$ cat src/rtl/ex_mem_trap_reg_pkg.sv
// Shared types and constants for the EX/MEM pipeline register with overflow trap.
// Holds the FSM state encoding, the trap cause codes and the default widths.
package ex_mem_trap_reg_pkg;

  localparam int DATA_W_DEF = 32;
  localparam int PC_W_DEF   = 32;
  localparam int REG_AW_DEF = 5;
  localparam int CNT_W_DEF  = 8;

  typedef enum logic [1:0] {
    RUN        = 2'd0,
    TRAP_ISSUE = 2'd1,
    TRAP_WAIT  = 2'd2
  } trap_state_e;

  localparam logic [1:0] CAUSE_NONE = 2'd0;
  localparam logic [1:0] CAUSE_OVF  = 2'd1;

  // MEM/WB control bits carried through the register; a bubble zeroes all of them.
  typedef struct packed {
    logic reg_write;
    logic mem_read;
    logic mem_write;
    logic mem_to_reg;
    logic branch;
  } ctrl_t;

endpackage

$ cat src/rtl/ex_mem_trap_reg_if.sv
// EX-side inputs and MEM-side outputs of the EX/MEM register as one bundle.
// The EX stage (master) drives ex_* and observes mem_*; the register (slave) does the reverse.
interface ex_mem_trap_reg_if #(
  parameter int DATA_W = 32,
  parameter int PC_W   = 32,
  parameter int REG_AW = 5
);
  logic              ex_valid_i;
  logic [PC_W-1:0]   ex_pc_i;
  logic [DATA_W-1:0] ex_alu_result_i;
  logic              ex_zero_i;
  logic              ex_overflow_i;
  logic              ex_ovf_chk_i;
  logic [DATA_W-1:0] ex_rt_data_i;
  logic [REG_AW-1:0] ex_wr_reg_i;
  logic              ex_reg_write_i;
  logic              ex_mem_read_i;
  logic              ex_mem_write_i;
  logic              ex_mem_to_reg_i;
  logic              ex_branch_i;

  logic              mem_valid_o;
  logic [PC_W-1:0]   mem_pc_o;
  logic [DATA_W-1:0] mem_alu_result_o;
  logic              mem_zero_o;
  logic [DATA_W-1:0] mem_rt_data_o;
  logic [REG_AW-1:0] mem_wr_reg_o;
  logic              mem_reg_write_o;
  logic              mem_mem_read_o;
  logic              mem_mem_write_o;
  logic              mem_mem_to_reg_o;
  logic              mem_branch_o;

  modport master (
    output ex_valid_i, ex_pc_i, ex_alu_result_i, ex_zero_i, ex_overflow_i, ex_ovf_chk_i,
           ex_rt_data_i, ex_wr_reg_i, ex_reg_write_i, ex_mem_read_i, ex_mem_write_i,
           ex_mem_to_reg_i, ex_branch_i,
    input  mem_valid_o, mem_pc_o, mem_alu_result_o, mem_zero_o, mem_rt_data_o, mem_wr_reg_o,
           mem_reg_write_o, mem_mem_read_o, mem_mem_write_o, mem_mem_to_reg_o, mem_branch_o
  );

  modport slave (
    input  ex_valid_i, ex_pc_i, ex_alu_result_i, ex_zero_i, ex_overflow_i, ex_ovf_chk_i,
           ex_rt_data_i, ex_wr_reg_i, ex_reg_write_i, ex_mem_read_i, ex_mem_write_i,
           ex_mem_to_reg_i, ex_branch_i,
    output mem_valid_o, mem_pc_o, mem_alu_result_o, mem_zero_o, mem_rt_data_o, mem_wr_reg_o,
           mem_reg_write_o, mem_mem_read_o, mem_mem_write_o, mem_mem_to_reg_o, mem_branch_o
  );
endinterface

$ cat src/rtl/ex_mem_trap_reg_ovf_trap_fsm.sv
// Overflow trap sequencer: decides hold/bubble for the EX/MEM register, captures
// EPC and cause, counts traps and issues a one-cycle flush before waiting for the handler.
module ovf_trap_fsm
  import ex_mem_trap_reg_pkg::*;
#(
  parameter int PC_W  = PC_W_DEF,
  parameter int CNT_W = CNT_W_DEF
) (
  input  logic             clk_i,
  input  logic             rst_i,
  input  logic             ex_valid_i,
  input  logic             ex_ovf_chk_i,
  input  logic             ex_overflow_i,
  input  logic [PC_W-1:0]  ex_pc_i,
  input  logic             mem_stall_i,
  input  logic             flush_i,
  input  logic             trap_ack_i,
  output logic             load_en_o,
  output logic             bubble_o,
  output logic             trap_flush_o,
  output logic             trap_pending_o,
  output logic [PC_W-1:0]  epc_o,
  output logic [1:0]       cause_o,
  output logic [CNT_W-1:0] ovf_count_o,
  output trap_state_e      state_o
);

  trap_state_e      state_q;
  logic             trap_flush_q;
  logic             trap_pending_q;
  logic [PC_W-1:0]  epc_q;
  logic [1:0]       cause_q;
  logic [CNT_W-1:0] ovf_count_q;
  logic             trap_hit;
  logic             trap_take;

  assign trap_hit  = ex_valid_i & ex_ovf_chk_i & ex_overflow_i;
  // Stall outranks flush, and flush outranks trap, so a trap is only taken on a free RUN cycle.
  assign trap_take = (state_q == RUN) & ~mem_stall_i & ~flush_i & trap_hit;

  always_comb begin
    load_en_o = 1'b1;
    bubble_o  = 1'b0;
    case (state_q)
      RUN: begin
        if (mem_stall_i)             load_en_o = 1'b0;
        else if (flush_i || trap_hit) bubble_o  = 1'b1;
      end
      default: bubble_o = 1'b1;
    endcase
  end

  always_ff @(posedge clk_i) begin
    if (rst_i) begin
      state_q        <= RUN;
      trap_flush_q   <= 1'b0;
      trap_pending_q <= 1'b0;
      epc_q          <= '0;
      cause_q        <= CAUSE_NONE;
      ovf_count_q    <= '0;
    end else begin
      case (state_q)
        RUN: begin
          if (trap_take) begin
            state_q        <= TRAP_ISSUE;
            trap_flush_q   <= 1'b1;
            trap_pending_q <= 1'b1;
            epc_q          <= ex_pc_i;
            cause_q        <= CAUSE_OVF;
            if (ovf_count_q != {CNT_W{1'b1}}) ovf_count_q <= ovf_count_q + CNT_W'(1);
          end
        end
        TRAP_ISSUE: begin
          state_q      <= TRAP_WAIT;
          trap_flush_q <= 1'b0;
        end
        TRAP_WAIT: begin
          if (trap_ack_i) begin
            state_q        <= RUN;
            trap_pending_q <= 1'b0;
            cause_q        <= CAUSE_NONE;
          end
        end
        default: begin
          state_q        <= RUN;
          trap_flush_q   <= 1'b0;
          trap_pending_q <= 1'b0;
        end
      endcase
    end
  end

  assign trap_flush_o   = trap_flush_q;
  assign trap_pending_o = trap_pending_q;
  assign epc_o          = epc_q;
  assign cause_o        = cause_q;
  assign ovf_count_o    = ovf_count_q;
  assign state_o        = state_q;

endmodule

$ cat src/rtl/ex_mem_trap_reg.sv
// EX/MEM pipeline register downstream of the 32-bit ALU. Latches result, flags,
// store data and MEM/WB control, and turns checked signed overflow into a trap.
module ex_mem_trap_reg
  import ex_mem_trap_reg_pkg::*;
#(
  parameter int DATA_W = DATA_W_DEF,
  parameter int PC_W   = PC_W_DEF,
  parameter int REG_AW = REG_AW_DEF,
  parameter int CNT_W  = CNT_W_DEF
) (
  input  logic              clk_i,
  input  logic              rst_i,
  ex_mem_trap_reg_if.slave  bus,
  input  logic              mem_stall_i,
  input  logic              flush_i,
  input  logic              trap_ack_i,
  output logic              trap_flush_o,
  output logic              trap_pending_o,
  output logic [PC_W-1:0]   epc_o,
  output logic [1:0]        cause_o,
  output logic [CNT_W-1:0]  ovf_count_o,
  output logic [1:0]        dbg_state_o
);

  logic              load_en;
  logic              bubble;
  trap_state_e       state;
  ctrl_t             ex_ctrl;

  logic              valid_q;
  logic [PC_W-1:0]   pc_q;
  logic [DATA_W-1:0] alu_result_q;
  logic              zero_q;
  logic [DATA_W-1:0] rt_data_q;
  logic [REG_AW-1:0] wr_reg_q;
  ctrl_t             ctrl_q;

  ovf_trap_fsm #(.PC_W(PC_W), .CNT_W(CNT_W)) u_fsm (
    .clk_i          (clk_i),
    .rst_i          (rst_i),
    .ex_valid_i     (bus.ex_valid_i),
    .ex_ovf_chk_i   (bus.ex_ovf_chk_i),
    .ex_overflow_i  (bus.ex_overflow_i),
    .ex_pc_i        (bus.ex_pc_i),
    .mem_stall_i    (mem_stall_i),
    .flush_i        (flush_i),
    .trap_ack_i     (trap_ack_i),
    .load_en_o      (load_en),
    .bubble_o       (bubble),
    .trap_flush_o   (trap_flush_o),
    .trap_pending_o (trap_pending_o),
    .epc_o          (epc_o),
    .cause_o        (cause_o),
    .ovf_count_o    (ovf_count_o),
    .state_o        (state)
  );

  assign ex_ctrl = '{reg_write:  bus.ex_reg_write_i,
                     mem_read:   bus.ex_mem_read_i,
                     mem_write:  bus.ex_mem_write_i,
                     mem_to_reg: bus.ex_mem_to_reg_i,
                     branch:     bus.ex_branch_i};

  // Data fields still load on a bubble; only valid and control are forced off.
  always_ff @(posedge clk_i) begin
    if (rst_i) begin
      valid_q      <= 1'b0;
      pc_q         <= '0;
      alu_result_q <= '0;
      zero_q       <= 1'b0;
      rt_data_q    <= '0;
      wr_reg_q     <= '0;
      ctrl_q       <= '0;
    end else if (load_en) begin
      valid_q      <= bus.ex_valid_i & ~bubble;
      pc_q         <= bus.ex_pc_i;
      alu_result_q <= bus.ex_alu_result_i;
      zero_q       <= bus.ex_zero_i;
      rt_data_q    <= bus.ex_rt_data_i;
      wr_reg_q     <= bus.ex_wr_reg_i;
      ctrl_q       <= bubble ? '0 : ex_ctrl;
    end
  end

  assign bus.mem_valid_o      = valid_q;
  assign bus.mem_pc_o         = pc_q;
  assign bus.mem_alu_result_o = alu_result_q;
  assign bus.mem_zero_o       = zero_q;
  assign bus.mem_rt_data_o    = rt_data_q;
  assign bus.mem_wr_reg_o     = wr_reg_q;
  assign bus.mem_reg_write_o  = ctrl_q.reg_write;
  assign bus.mem_mem_read_o   = ctrl_q.mem_read;
  assign bus.mem_mem_write_o  = ctrl_q.mem_write;
  assign bus.mem_mem_to_reg_o = ctrl_q.mem_to_reg;
  assign bus.mem_branch_o     = ctrl_q.branch;
  assign dbg_state_o          = state;

endmodule

$ cat src/flat_wrapper.sv
// flat-port wrapper written by rule: the top's interface ports become plain ports
module ex_mem_trap_reg_flat import ex_mem_trap_reg_pkg::*;
#(
  parameter int DATA_W = DATA_W_DEF,
  parameter int PC_W   = PC_W_DEF,
  parameter int REG_AW = REG_AW_DEF,
  parameter int CNT_W  = CNT_W_DEF
)
  (clk_i, rst_i, mem_stall_i, flush_i, trap_ack_i, trap_flush_o, trap_pending_o, epc_o, cause_o, ovf_count_o, dbg_state_o, bus_ex_valid_i, bus_ex_pc_i, bus_ex_alu_result_i, bus_ex_zero_i, bus_ex_overflow_i, bus_ex_ovf_chk_i, bus_ex_rt_data_i, bus_ex_wr_reg_i, bus_ex_reg_write_i, bus_ex_mem_read_i, bus_ex_mem_write_i, bus_ex_mem_to_reg_i, bus_ex_branch_i, bus_mem_valid_o, bus_mem_pc_o, bus_mem_alu_result_o, bus_mem_zero_o, bus_mem_rt_data_o, bus_mem_wr_reg_o, bus_mem_reg_write_o, bus_mem_mem_read_o, bus_mem_mem_write_o, bus_mem_mem_to_reg_o, bus_mem_branch_o);
  ex_mem_trap_reg_if #(.DATA_W(DATA_W), .PC_W(PC_W), .REG_AW(REG_AW)) bus_i ();
  input  logic clk_i;
  input  logic rst_i;
  input  logic mem_stall_i;
  input  logic flush_i;
  input  logic trap_ack_i;
  output logic trap_flush_o;
  output logic trap_pending_o;
  output logic [PC_W-1:0] epc_o;
  output logic [1:0] cause_o;
  output logic [CNT_W-1:0] ovf_count_o;
  output logic [1:0] dbg_state_o;
  input wire logic [$bits(bus_i.ex_valid_i)-1:0] bus_ex_valid_i;
  input wire logic [$bits(bus_i.ex_pc_i)-1:0] bus_ex_pc_i;
  input wire logic [$bits(bus_i.ex_alu_result_i)-1:0] bus_ex_alu_result_i;
  input wire logic [$bits(bus_i.ex_zero_i)-1:0] bus_ex_zero_i;
  input wire logic [$bits(bus_i.ex_overflow_i)-1:0] bus_ex_overflow_i;
  input wire logic [$bits(bus_i.ex_ovf_chk_i)-1:0] bus_ex_ovf_chk_i;
  input wire logic [$bits(bus_i.ex_rt_data_i)-1:0] bus_ex_rt_data_i;
  input wire logic [$bits(bus_i.ex_wr_reg_i)-1:0] bus_ex_wr_reg_i;
  input wire logic [$bits(bus_i.ex_reg_write_i)-1:0] bus_ex_reg_write_i;
  input wire logic [$bits(bus_i.ex_mem_read_i)-1:0] bus_ex_mem_read_i;
  input wire logic [$bits(bus_i.ex_mem_write_i)-1:0] bus_ex_mem_write_i;
  input wire logic [$bits(bus_i.ex_mem_to_reg_i)-1:0] bus_ex_mem_to_reg_i;
  input wire logic [$bits(bus_i.ex_branch_i)-1:0] bus_ex_branch_i;
  output wire logic [$bits(bus_i.mem_valid_o)-1:0] bus_mem_valid_o;
  output wire logic [$bits(bus_i.mem_pc_o)-1:0] bus_mem_pc_o;
  output wire logic [$bits(bus_i.mem_alu_result_o)-1:0] bus_mem_alu_result_o;
  output wire logic [$bits(bus_i.mem_zero_o)-1:0] bus_mem_zero_o;
  output wire logic [$bits(bus_i.mem_rt_data_o)-1:0] bus_mem_rt_data_o;
  output wire logic [$bits(bus_i.mem_wr_reg_o)-1:0] bus_mem_wr_reg_o;
  output wire logic [$bits(bus_i.mem_reg_write_o)-1:0] bus_mem_reg_write_o;
  output wire logic [$bits(bus_i.mem_mem_read_o)-1:0] bus_mem_mem_read_o;
  output wire logic [$bits(bus_i.mem_mem_write_o)-1:0] bus_mem_mem_write_o;
  output wire logic [$bits(bus_i.mem_mem_to_reg_o)-1:0] bus_mem_mem_to_reg_o;
  output wire logic [$bits(bus_i.mem_branch_o)-1:0] bus_mem_branch_o;
  assign bus_i.ex_valid_i = bus_ex_valid_i;
  assign bus_i.ex_pc_i = bus_ex_pc_i;
  assign bus_i.ex_alu_result_i = bus_ex_alu_result_i;
  assign bus_i.ex_zero_i = bus_ex_zero_i;
  assign bus_i.ex_overflow_i = bus_ex_overflow_i;
  assign bus_i.ex_ovf_chk_i = bus_ex_ovf_chk_i;
  assign bus_i.ex_rt_data_i = bus_ex_rt_data_i;
  assign bus_i.ex_wr_reg_i = bus_ex_wr_reg_i;
  assign bus_i.ex_reg_write_i = bus_ex_reg_write_i;
  assign bus_i.ex_mem_read_i = bus_ex_mem_read_i;
  assign bus_i.ex_mem_write_i = bus_ex_mem_write_i;
  assign bus_i.ex_mem_to_reg_i = bus_ex_mem_to_reg_i;
  assign bus_i.ex_branch_i = bus_ex_branch_i;
  assign bus_mem_valid_o = bus_i.mem_valid_o;
  assign bus_mem_pc_o = bus_i.mem_pc_o;
  assign bus_mem_alu_result_o = bus_i.mem_alu_result_o;
  assign bus_mem_zero_o = bus_i.mem_zero_o;
  assign bus_mem_rt_data_o = bus_i.mem_rt_data_o;
  assign bus_mem_wr_reg_o = bus_i.mem_wr_reg_o;
  assign bus_mem_reg_write_o = bus_i.mem_reg_write_o;
  assign bus_mem_mem_read_o = bus_i.mem_mem_read_o;
  assign bus_mem_mem_write_o = bus_i.mem_mem_write_o;
  assign bus_mem_mem_to_reg_o = bus_i.mem_mem_to_reg_o;
  assign bus_mem_branch_o = bus_i.mem_branch_o;
  ex_mem_trap_reg #(.DATA_W(DATA_W), .PC_W(PC_W), .REG_AW(REG_AW), .CNT_W(CNT_W)) u_core (.clk_i(clk_i), .rst_i(rst_i), .bus(bus_i), .mem_stall_i(mem_stall_i), .flush_i(flush_i), .trap_ack_i(trap_ack_i), .trap_flush_o(trap_flush_o), .trap_pending_o(trap_pending_o), .epc_o(epc_o), .cause_o(cause_o), .ovf_count_o(ovf_count_o), .dbg_state_o(dbg_state_o));
endmodule
$ cat config.mk
export PLATFORM = asap7
export DESIGN_NAME = ex_mem_trap_reg_flat
export DESIGN_NICKNAME = d
export VERILOG_FILES = /design/src/rtl/ex_mem_trap_reg_pkg.sv /design/src/rtl/ex_mem_trap_reg_if.sv /design/src/rtl/ex_mem_trap_reg_ovf_trap_fsm.sv /design/src/rtl/ex_mem_trap_reg.sv /design/src/flat_wrapper.sv
export SDC_FILE = /design/constraint.sdc
export NUM_CORES = 1
export LEC_CHECK = 0
export ABC_AREA = 1
export BUFFER_PORTS_ARGS = -buffer_cell BUFx2_ASAP7_75t_R
export CAP_MARGIN = 20
export CORE_MARGIN = 0.5
export CORE_UTILIZATION = 34
export CORNER = WC
export CTS_CLUSTER_DIAMETER = 15
export CTS_CLUSTER_SIZE = 40
export DETAILED_ROUTE_END_ITERATION = 6
export PLACE_DENSITY = 0.67
export RECOVER_POWER = 25
export SYNTH_ARGS = -nofsm -noshare
export SYNTH_HDL_FRONTEND = slang
export SYNTH_SLANG_ARGS = --single-unit
$ cat constraint.sdc
# times in ps, capacitances in fF
create_clock -name clk_i -period 430 [get_ports clk_i]
set_clock_uncertainty 20 [all_clocks]
set_input_delay 21.5 -clock clk_i [delete_from_list [all_inputs] [get_ports clk_i]]
set_output_delay 21.5 -clock clk_i [all_outputs]
set_load 0.5 [all_outputs]
-- Word level (Yosys, flattened, before mapping)
Cells that the tools add are included.
W data, S select, Z words.
- register bits: 154
- output and inout bits: 154
- input port bits: 115
- logic and storage cells: 57
- muxes and demuxes: 14
- bitwise logic cells: 11
- reduce and logical (&&, ||, !) cells: 9
- add/subtract/negate cells: 1
- eq/ne operators: 5
- operator list (cell ; count):
    $reduce_and A3 Y1 ; 3
    $add A8 B1 Y8 const B ; 1
    $ne A8 B8 Y1 const B ; 1
    $mux W1 ; 7
    $and A1 B1 Y1 ; 6
    $pmux W2 S3 ; 1
    $reduce_and A2 Y1 ; 3
    $mux W5 ; 1
    $not A1 Y1 ; 5
    $mux W2 ; 2
    $ne A2 B2 Y1 const B ; 2
    $pmux W2 S2 ; 1
    $pmux W1 S3 ; 1
    $eq A2 B1 Y1 const B ; 1
    $eq A2 B2 Y1 const B ; 1
    $logic_not A2 Y1 ; 1
    $pmux W1 S2 ; 1
    $reduce_bool A2 Y1 ; 1
    $logic_or A1 B1 Y1 ; 1

-- Logic depth before layout (Yosys ltp)
Gate-level depths: netlist of the first run.
- depth after elaboration: 8
- gate-level depth with buffers: 7

-- Modules after synthesis
Synthesis of the first run repeated with hierarchy kept, for this count alone.
- cell total of the unflattened synthesis: 810
- area, all modules: 106.434 µm²
- by module, submodules not included (module ; area an instance (µm²) ; times used ; cells each):
    ex_mem_trap_reg ; 76.458 ; 1 ; 578
    ovf_trap_fsm ; 29.976 ; 1 ; 232

-- Worst setup path after synthesis of the first run
OpenSTA, ideal clock, no wires.
- kind: reg2reg
- start: reg u_core.u_fsm.state_q[0], in the netlist u_core.u_fsm.state_o[0]
- end: reg u_core.pc_q[24], in the netlist u_core.bus.mem_pc_o[24]
- data required time: 381.8 ps
- clock period less this slack: 364.2 ps
- stages on the path, launching flop included: 7
- path slack: 65.8 ps
- arrival time: 316.0 ps
- setup time: 28.2 ps
- cell sequence: DFFHQNx1 NAND2x2 NOR2x2 INVx3 BUFx3 BUFx3 OA21x2
- longest elaborated chain between the ends: 2
- RTL lines (what ; RTL line ; RTL):
    start, declared ; ex_mem_trap_reg_ovf_trap_fsm.sv:28 ; trap_state_e state_q;
    start signal, assigned ; ex_mem_trap_reg_ovf_trap_fsm.sv:55 ; state_q <= RUN;
    start signal, assigned ; ex_mem_trap_reg_ovf_trap_fsm.sv:65 ; state_q <= TRAP_ISSUE;
    start signal, assigned ; ex_mem_trap_reg_ovf_trap_fsm.sv:74 ; state_q <= TRAP_WAIT;
    $logic_not A2 Y1 ; ex_mem_trap_reg_ovf_trap_fsm.sv:44 ; case (state_q)
    $mux W1 ; ex_mem_trap_reg_ovf_trap_fsm.sv:44 ;
    end signal, assigned ; ex_mem_trap_reg.sv:76 ; pc_q <= bus.ex_pc_i;
    end, declared ; ex_mem_trap_reg.sv:31 ; logic [PC_W-1:0] pc_q;
No other way between the ends.
A chain may end at the register's enable or synchronous reset.

-- Worst setup path in the final report of the first run
- start: reg u_core.u_fsm.state_q[0], in the netlist u_core.u_fsm.state_o[0]
- end: reg u_core.u_fsm.epc_q[19], in the netlist u_core.u_fsm.epc_o[19]
- longest elaborated chain between the ends: 5
- RTL lines (what ; RTL line ; RTL):
    $logic_not A2 Y1 * ; ex_mem_trap_reg_ovf_trap_fsm.sv:39, ex_mem_trap_reg_ovf_trap_fsm.sv:62 ;
    $and A1 B1 Y1 (3 in a row) ; ex_mem_trap_reg_ovf_trap_fsm.sv:39 ; assign trap_take = (state_q == RUN) & ~mem_stall_i & ~flush_i & trap_hit;
    $reduce_and A2 Y1 (no line) * ; n/a ;
    end signal, assigned ; ex_mem_trap_reg_ovf_trap_fsm.sv:68 ; epc_q <= ex_pc_i;
    end, declared ; ex_mem_trap_reg_ovf_trap_fsm.sv:31 ; logic [PC_W-1:0] epc_q;
Every way passes the cells marked *; elsewhere a longest branch is shown, timed or not.

==> results.md, run 1 <==
- Status: completed
- Routability cong.: 0.532
- Antenna Cells: 0
- DRC viols: 0
- Via density per instance: 5.93
- R2R setup slack: 16 ps
- Worst Max-Slew Pin Slew: 120 ps
- Finished Core Util: 54.3%
- Grt peak-use layer: M2
- Post-CTS Resized: 0
- Reg2reg start: u_core.u_fsm.state_o[0]
- Vias in the first global route: 7636
- Top FF cell, synth: DFFHQNx1
- Synth cell count leaders: OA21x2, DFFHQNx1, INVx1
- Slack of the critical path: 16.0 ps
- Root buf cell: BUFx4
- Gr ovfl total: 0
- Setup violators final: 0
- CP Max Fanout: 26
- TritonCTS clock tree: done
- Detail Route Antenna Nets: 0
- Worst R2R End: u_core.u_fsm.epc_o[19]
- Peak supply drop: 2.55 mV
- Worst-Skew Late Latency: 124 ps
- Via count: 8593
- Synth area leader: DFFHQNx1
- Crit-path slowest cell: DFFHQNx1
- Cells along the critical path: NAND2x2 -> NOR3x1 -> NAND2x2 -> BUFx5 -> OA21x2 -> BUFx2 -> OA21x2
- GR Util M2: 20.2%
- Crit path DAT: 497 ps
- HPWL after DPL: 1450 um
- Tcrit/Tclk final: 96.3%
- CP required: 513 ps
- Post-synth top area share: 49.4%
- Clk slew on worst S/H paths: 25 ps
- Post-synthesis sequential area ratio: 49.4%
- Mapped Avg Cell Area: 0.130 um^2
- Post-layout nets: 1430
- Grt M3 use: 17.9%
- Crit-path leading delay family: flip-flops
- Pre-CTS setup slack: 29.5 ps
- CP peak stage delay: 100 ps
- WL/cell: 1.69 um
- Post-Syn Area: 90.3 um^2
- Total GRT Usage: 9.28%
- Slew headroom: 62.5%
- PortBufs: 267
- Cell count after synthesis: 697
- Crit path buffers/inverters: 2
- CP Class: reg2reg
- Die area: 299 um^2
- Layout cell share with drive strength beyond 1: 72.7%
- Largest net degree at the start of global routing: 52
- Row cnt: 60
- TritonCTS Buffers: 17
- Hold Path Origin: rst_i
- WHS: 9.15 ps
- Unique cell type count in the Yosys netlist: 22
- Worst Hold End: u_core.u_fsm.ovf_count_o[6]
- M4 usage: 3.04%
- Fmax: 2420 MHz
- Core area: 263 um^2
- Most frequent cell after synthesis: OA21x2
- Hold Path Class: in2reg
- Tmin final: 414 ps
- Boundary pin count: 269
- Hold path depth: 7
- Clk sink count: 153
- # Post-CTS Setup Buffers: 0
- Starting Density: 34.3%
- Ys async rst share: 0%
- TNS Setup: 0 ps
- PwrDens: 5790 nW/um^2
- #FFs+latches synth: 153
- Startpoint Class: flop
- R2R cell count: 7
- RSZ-0062 raised after global routing: false
- YS warnings: 1
- Detailed Routing Iterations Pass 1: 4
- Final Hold Vio Count: 0
- Max-cap viol count: 0
- Slew Limit Fails: 0
- Crit end category: flop
- Net Count, Synth: 812
- Chip width: 17.3 um
- H-tree depth: 4
- Initial DRC count: 101
- Static leakage: 1890 nW
- Total power: 0.828 mW
- First-pass GRT wire length: 3590 um
- Routed wire length: 2450 um
- Area grow syn2layout: 58.4%
- Synth area leaders: DFFHQNx1, OA21x2, INVx1
- Bufs on Longest Clock Path: 2
- Die height: 17.3 um
-- area by class of cell --
type                    instances  area (um^2)
clock inverters                 8        0.685
tie cells                       1       0.0437
inverters                     158         7.06
repair buffers                645         47.6
clock buffers                  24         4.51
multi-input cells             339         35.0
fillers                      1239          120
flip-flops and latches        153         44.6
well taps                     120         3.50
-- worst register-to-register path: cells and delay by family, from the launching register on --
family                 cells  stage delay [ps]
DFF                        1              100
buffers and inverters      2               85
AOI/OAI and AO/OA          2               89
and+or+nand+nor            3               98
-- state kept, by name, indices dropped and copies added (netlist names), 2 cells and up --
signal / cells
u_core.u_fsm.epc_o: 32
u_core.bus.mem_wr_reg_o: 5
u_core.u_fsm.ovf_count_o: 8
u_core.bus.mem_alu_result_o: 32
u_core.u_fsm.state_o: 2
u_core.bus.mem_pc_o: 32
u_core.bus.mem_rt_data_o: 32
-- logic make-up (layout without fill, tap and decap cells) --
logic type | after synthesis | count (layout) | share of synthesized area, %
AOI/OAI and AO/OA | 293 | 293 | 33.2
xor gates and xnor gates | 4 | 4 | 0.710
buffers and inverters | 204 | 835 | 11.7
DFF | 153 | 153 | 49.4
other | 1 | 1 | 0.0484
and+or+nand+nor | 42 | 42 | 4.89
-- stage by stage --
step,area (um^2),instances
2_1_floorplan,90.3,697
3_3_place_gp,112,1056
3_5_place_dp,112,1056
4_1_cts,133,1308
5_1_grt,143,1448
6_report,143,1448
-- report_power, final --
group / internal (mW) / switching (mW)
clock network: 0.175 / 0.133
registers: 0.352 / 0.00506
logic: 0.100 / 0.0603
-- metal layers --
layer	share of wire, %	wire [um]
M7	0	0
M6	0	0
M5	5.0	123
M4	8.7	212
M3	50	1220
M2	36	889
-- how the worst max path moves through the flow --
stage | end | slack [ps] | depth (start not counted) | start
floorplan | u_core.bus.mem_pc_o[24] | 66 | 6 | u_core.u_fsm.state_o[0]
global placement | u_core.u_fsm.ovf_count_o[4] | 33 | 7 | u_core.u_fsm.state_o[0]
detailed placement | u_core.u_fsm.ovf_count_o[3] | 30 | 7 | u_core.u_fsm.state_o[0]
CTS | u_core.u_fsm.epc_o[10] | 16 | 7 | u_core.u_fsm.state_o[0]
global route | u_core.u_fsm.epc_o[10] | 5 | 7 | u_core.u_fsm.state_o[0]
finish | u_core.u_fsm.epc_o[19] | 16 | 7 | u_core.u_fsm.state_o[0]
-- timing repair --
action,in CTS,in global routing
hold endpoints to repair,153,79
endpoints found under the setup margin,0,0
hold buffers,220,140
-- placed cells by master (no fill, tap or decap), types with 2 or more instances in the layout --
master,n
AND2x2,7
AND3x1,10
AO21x1,10
AOI21x1,7
BUFx10,17
BUFx2,635
BUFx3,4
BUFx4f,3
BUFx5,2
BUFx6f,6
DFFHQNx1,153
INVx1,153
INVx2,3
INVx3,5
INVx5,3
NAND2x1,6
NAND2x2,3
NAND3x1,3
NOR2x1,7
NOR3x1,4
OA21x2,268
OAI21x1,8
XOR2x2,4
No activity file was read; power rests on OpenSTA's default activity.
==> run 2: changes to the inputs <==
CELL_PAD_IN_SITES_DETAIL_PLACEMENT = 1   (was unset)
CELL_PAD_IN_SITES_GLOBAL_PLACEMENT = 1   (was unset)
PLACE_DENSITY = 0.81   (was 0.67)
==> results.md, run 2 (same netlist as run 1, synthesis figures left out) <==
- Via density per instance: 6.12
- Worst-Skew Late Latency: 126 ps
- WHS: 10.0 ps
- TNS Setup: 0 ps
- Crit path DAT: 506 ps
- HPWL after DPL: 1620 um
- Core area: 263 um^2
- Status: completed
- Detail Route Antenna Nets: 0
- Dpl cell area: 112 um^2
- Final Hold Vio Count: 0
- Vias in the first global route: 8187
- Tmin final: 422 ps
- Crit-path slowest cell: DFFHQNx1
- Antenna Cells: 0
- Area grow syn2layout: 61.5%
- CP Max Fanout: 17
- Hold Path Class: in2reg
- Bufs on Longest Clock Path: 2
- Routability cong.: 0.534
- Die height: 17.3 um
- CP required: 514 ps
- Boundary pin count: 269
- WL/cell: 2.20 um
- Total GRT Usage: 11.1%
- Cell mode on critical path: OA21x2
- Tcrit/Tclk final: 98.1%
- Slew headroom: 59.5%
- Most common cell after layout, fill and taps aside: BUFx2
- TritonCTS clock tree: done
- Crit-path leading delay family: buffers and inverters
- Peak supply drop: 3.26 mV
- First-pass GRT wire length: 4180 um
- Worst Max-Slew Pin Slew: 130 ps
- Via count: 8910
- Clk slew on worst S/H paths: 25 ps
- Most frequent cells in the layout: BUFx2, OA21x2, INVx1, DFFHQNx1, BUFx10
- Die area: 299 um^2
- PwrDens: 6260 nW/um^2
- Slew Limit Fails: 0
- Initial DRC count: 110
- Clk sink count: 153
- PortBufs: 267
- Startpoint Class: flop
- Gr ovfl total: 0
- Static leakage: 1950 nW
- TritonCTS Buffers: 17
- Crit path buffers/inverters: 3
- Root buf cell: BUFx4
- DRC viols: 0
- Row cnt: 60
- Detailed Routing Iterations Pass 1: 2
- Setup violators final: 0
- Cells along the critical path: NAND2x2 -> NOR2x2 -> BUFx6f -> BUFx5 -> OA21x2 -> BUFx2 -> OA21x2
- Max-cap viol count: 0
- Layout cell share with drive strength beyond 1: 72.8%
- Routed wire length: 3200 um
- Total power: 0.913 mW
- Chip width: 17.3 um
- H-tree depth: 4
- Starting Density: 34.3%
- Crit end category: flop
- Fmax: 2370 MHz
- Largest net degree at the start of global routing: 51
- Final instance area: 146 um^2
- Post-layout nets: 1438
- CP peak stage delay: 104 ps
- Finished Core Util: 55.4%
- CP Class: reg2reg
[run 2: cell count changes in the layout (fill, tap and decap cells not counted), sizes merged]
cell / change
INV: -5
BUF: +11
CKINVDC: +2
[run 2: area by class of cell]
type                       instances  area [um^2]
clock buffer                      27         6.17
sequential                       153         44.6
tap                              120         3.50
clock inverter                     5        0.962
multi-input combinational        339         35.0
timing repair buffer             653         48.4
fill                            2021          118
tie                                1       0.0437
inverter                         158         7.06
[run 2: path summary, 6_finish.rpt]
path / from / endpoint / slack (ps) / cells after the start
setup / recovery: u_core.u_fsm.state_o[0] / u_core.bus.mem_rt_data_o[28] / 8 / 7
setup reg to reg: u_core.u_fsm.state_o[0] / u_core.bus.mem_rt_data_o[28] / 8 / 7
hold reg to reg: u_core.u_fsm.ovf_count_o[7] / u_core.u_fsm.ovf_count_o[7] / 71 / 1
hold / removal: rst_i / u_core.u_fsm.ovf_count_o[6] / 10 / 7
[run 2: power breakdown]
group / leakage [nW] / total, mW / internal (mW) / switching (mW)
Combinational: 1390 / 0.168 / 0.101 / 0.0654
Clock: 139 / 0.386 / 0.244 / 0.142
Sequential: 422 / 0.359 / 0.352 / 0.00603
[run 2: worst reg2reg max path: stages, from the launching register on]
cell and delay [ps]:
DFFHQNx1 104, NAND2x2 36, NOR2x2 35, BUFx6f 45, BUFx5 59, OA21x2 42, BUFx2 29, OA21x2 31
[run 2: per-stage QoR]
stage | instances | worst slack [ps]
2_1_floorplan | 697 | 65.8
3_3_place_gp | 1062 | 41.8
3_5_place_dp | 1062 | 27.0
4_1_cts | 1315 | 12.4
5_1_grt | 1456 | -1.76
6_report | 1456 | 8.27
[run 2: metal layers]
layer  wire length, um  GRT usage (%)  share of wire, %
M2                1100           22.5                34
M3                1760           23.8                55
M4                 193           3.10               6.0
M5                 150           4.44               4.7
M6                   0              0                 0
M7                   0              0                 0
[run 2: what timing repair did]
action	CTS	global route
hold endpoints to repair	153	80
hold buffers	221	141
setup buffers	0	0
setup endpoints to repair	0	3
resized for setup	0	1
==> run 3: changes to the inputs <==
ABC_AREA = unset   (was 1)
BUFFER_PORTS_ARGS = -buffer_cell BUFx3_ASAP7_75t_R   (was -buffer_cell BUFx2_ASAP7_75t_R)
PLACE_DENSITY = 0.8   (was 0.81)
==> results.md, run 3 <==
- Ys async rst share: 0%
- Via count: 8838
- Unique cell type count in the Yosys netlist: 27
- Top FF cell, synth: DFFHQNx1
- Cell count after synthesis: 833
- Net Sw Power: 0.198 mW
- Chip width: 18.3 um
- Die height: 18.3 um
- Synth area leader: DFFHQNx1
- RSZ-0062 raised after global routing: false
- Clk sink count: 153
- Starting Density: 34.2%
- M3 WL post-DR: 1630 um
- Initial DRC count: 165
- Reg power frac: 40.2%
- TritonCTS Buffers: 17
- TritonCTS clock tree: done
- Routed wire length: 3100 um
- Bufs on Longest Clock Path: 2
- First-pass GRT wire length: 4260 um
- Synth cell count leaders: INVx1, DFFHQNx1, BUFx2
- Crit-path leading delay family: simple AND/OR/NAND/NOR gates
- Vias in the first global route: 8256
- Startpoint Class: flop
- Root buf cell: BUFx4
- Max-cap viol count: 0
- CP Max Fanout: 61
- M4 wire length: 220 um
- Net Count, Synth: 948
- Clock power frac: 41.9%
- Crit path DAT: 507 ps
- Slew headroom: 50.1%
- Detail Route Antenna Nets: 0
- WL/cell: 2.14 um
- DRC viols: 0
- Most common cell after layout, fill and taps aside: BUFx2
- Switching part of the total: 22.2%
- #FFs+latches synth: 153
- Row cnt: 64
- Pre-CTS setup slack: 27.1 ps
- Cells along the critical path: AND3x2 -> BUFx10 -> OR2x2 -> BUFx2 -> OA211x2
- Worst Max-Slew Pin Slew: 160 ps
- Clk slew on worst S/H paths: 25 ps
- Crit end category: flop
- Post-Syn Area: 102 um^2
- Status: completed
- TNS Setup: 0 ps
- Most frequent cells in the layout: BUFx2, BUFx3, INVx1
- Antenna Cells: 0
- YS warnings: 1
- Routability cong.: 0.538
- Setup violators final: 0
- Flip-flop and latch area: 44.6 um^2
- Mapped Avg Cell Area: 0.123 um^2
- Gr ovfl total: 0
- Via density per instance: 6.10
- Post-synth top area share: 43.7%
- Internal power: 0.694 mW
- Area grow syn2layout: 43.3%
- Final Hold Vio Count: 0
- CP required: 512 ps
- Layout cell share with drive strength beyond 1: 73.6%
- Crit path buffers/inverters: 2
- Multi-input logic area: 34.2 um^2
- Slew Limit Fails: 0
- Wire length on M2: 1130 um
- Slack of the critical path: 5.72 ps
- Peak supply drop: 2.31 mV
- Largest net degree at the start of global routing: 62
- Boundary pin count: 269
- Fmax: 2360 MHz
- Post-layout nets: 1424
- Static leakage: 2030 nW
- Hold Path Class: in2reg
- Comb pwr share: 18.0%
- Detailed Routing Iterations Pass 1: 4
- HPWL after DPL: 1560 um
- Crit-path slowest cell: DFFHQNx1
- Post-synthesis sequential area ratio: 43.7%
- Synth area leaders: DFFHQNx1, OA211x2, OR2x2
- Tmin final: 424 ps
- Filler Cell Count: 2098
- CP Class: reg2reg
- Tcrit/Tclk final: 98.7%
- Most frequent cell after synthesis: INVx1
- H-tree depth: 4
- PwrDens: 6110 nW/um^2
- PortBufs: 267
- Core area: 299 um^2
- Die area: 336 um^2
- Worst-Skew Late Latency: 126 ps
- Total GRT Usage: 9.97%
- CP peak stage delay: 102 ps
==> run 3: metal layers <==
| layer | track usage, % | vias to the layer above | share of wire [%] |
|---|---|---|---|
| M4 | 3.66 | 169 | 7.1 |
| M3 | 21.0 | 524 | 53 |
| M1 | - | 3447 | - |
| M7 | 0 | - | 0 |
| M6 | 0 | 0 | 0 |
| M2 | 20.6 | 4698 | 37 |
| M5 | 3.03 | 0 | 3.5 |
==> run 3: worst paths after layout <==
kind | from | endpoint | slack [ps] | cells after the start
max reg2reg | u_core.u_fsm.state_o[1] | u_core.bus.mem_alu_result_o[27] | 6 | 5
max | u_core.u_fsm.state_o[1] | u_core.bus.mem_alu_result_o[27] | 6 | 5
min reg2reg | u_core.u_fsm.epc_o[6] | u_core.u_fsm.epc_o[6] | 94 | 2
min | bus_ex_pc_i[29] | u_core.bus.mem_pc_o[29] | 5 | 5
==> run 3: power groups by stage <==
stage          registers, mW  clock network, mW  logic [mW]
2_1_floorplan          0.368                  0      0.0824
3_3_place_gp           0.369                  0       0.115
3_5_place_dp           0.369                  0       0.116
4_1_cts                0.358              0.379       0.143
5_1_grt                0.360              0.388       0.167
6_report               0.359              0.374       0.161
==> run 3: tightest hold or removal path, stage by stage <==
cell and delay [ps]:
BUFx2 20, BUFx3 22, BUFx2 24, OR2x2 25, OA211x2 32
==> run 3: timing repair <==
| item | CTS | global route |
|---|---|---|
| endpoints found under the hold margin | 153 | 75 |
| setup buffers | 0 | 2 |
| hold buffers | 222 | 131 |
| resized for setup | 0 | 3 |
| endpoints found under the setup margin | 0 | 40 |
==> run 3: through the flow <==
| step | utilization (%) | std cells | hold WS, ps | power (mW) | cell area, um^2 |
|---|---|---|---|---|---|
| floorplan | - | 833 | 35.8 | 0.451 | 102 |
| global placement | 38.5 | 1063 | 38.2 | 0.484 | 115 |
| detailed placement | 38.5 | 1063 | 40.0 | 0.485 | 115 |
| CTS | 46.1 | 1317 | -48.4 | 0.880 | 138 |
| global route | 49.0 | 1450 | 0.797 | 0.914 | 146 |
| finish | 49.0 | 1450 | 4.61 | 0.894 | 146 |
==> run 3: area by class of cell <==
cell class	instances	share of cell area, %
clock buffers	28	4.20
tie cells	1	0.0299
repair buffers	644	34.4
inverters	156	4.69
clock inverters	4	0.239
well taps	128	2.55
flip-flops and latches	153	30.5
multi-input cells	336	23.4
==> run 3: cell families after synthesis <==
family	synth area share [%]
AOI/OAI and AO/OA	17.5
buffers and inverters	22.7
DFF	43.7
other	0.0428
and+or+nand+nor	16.0
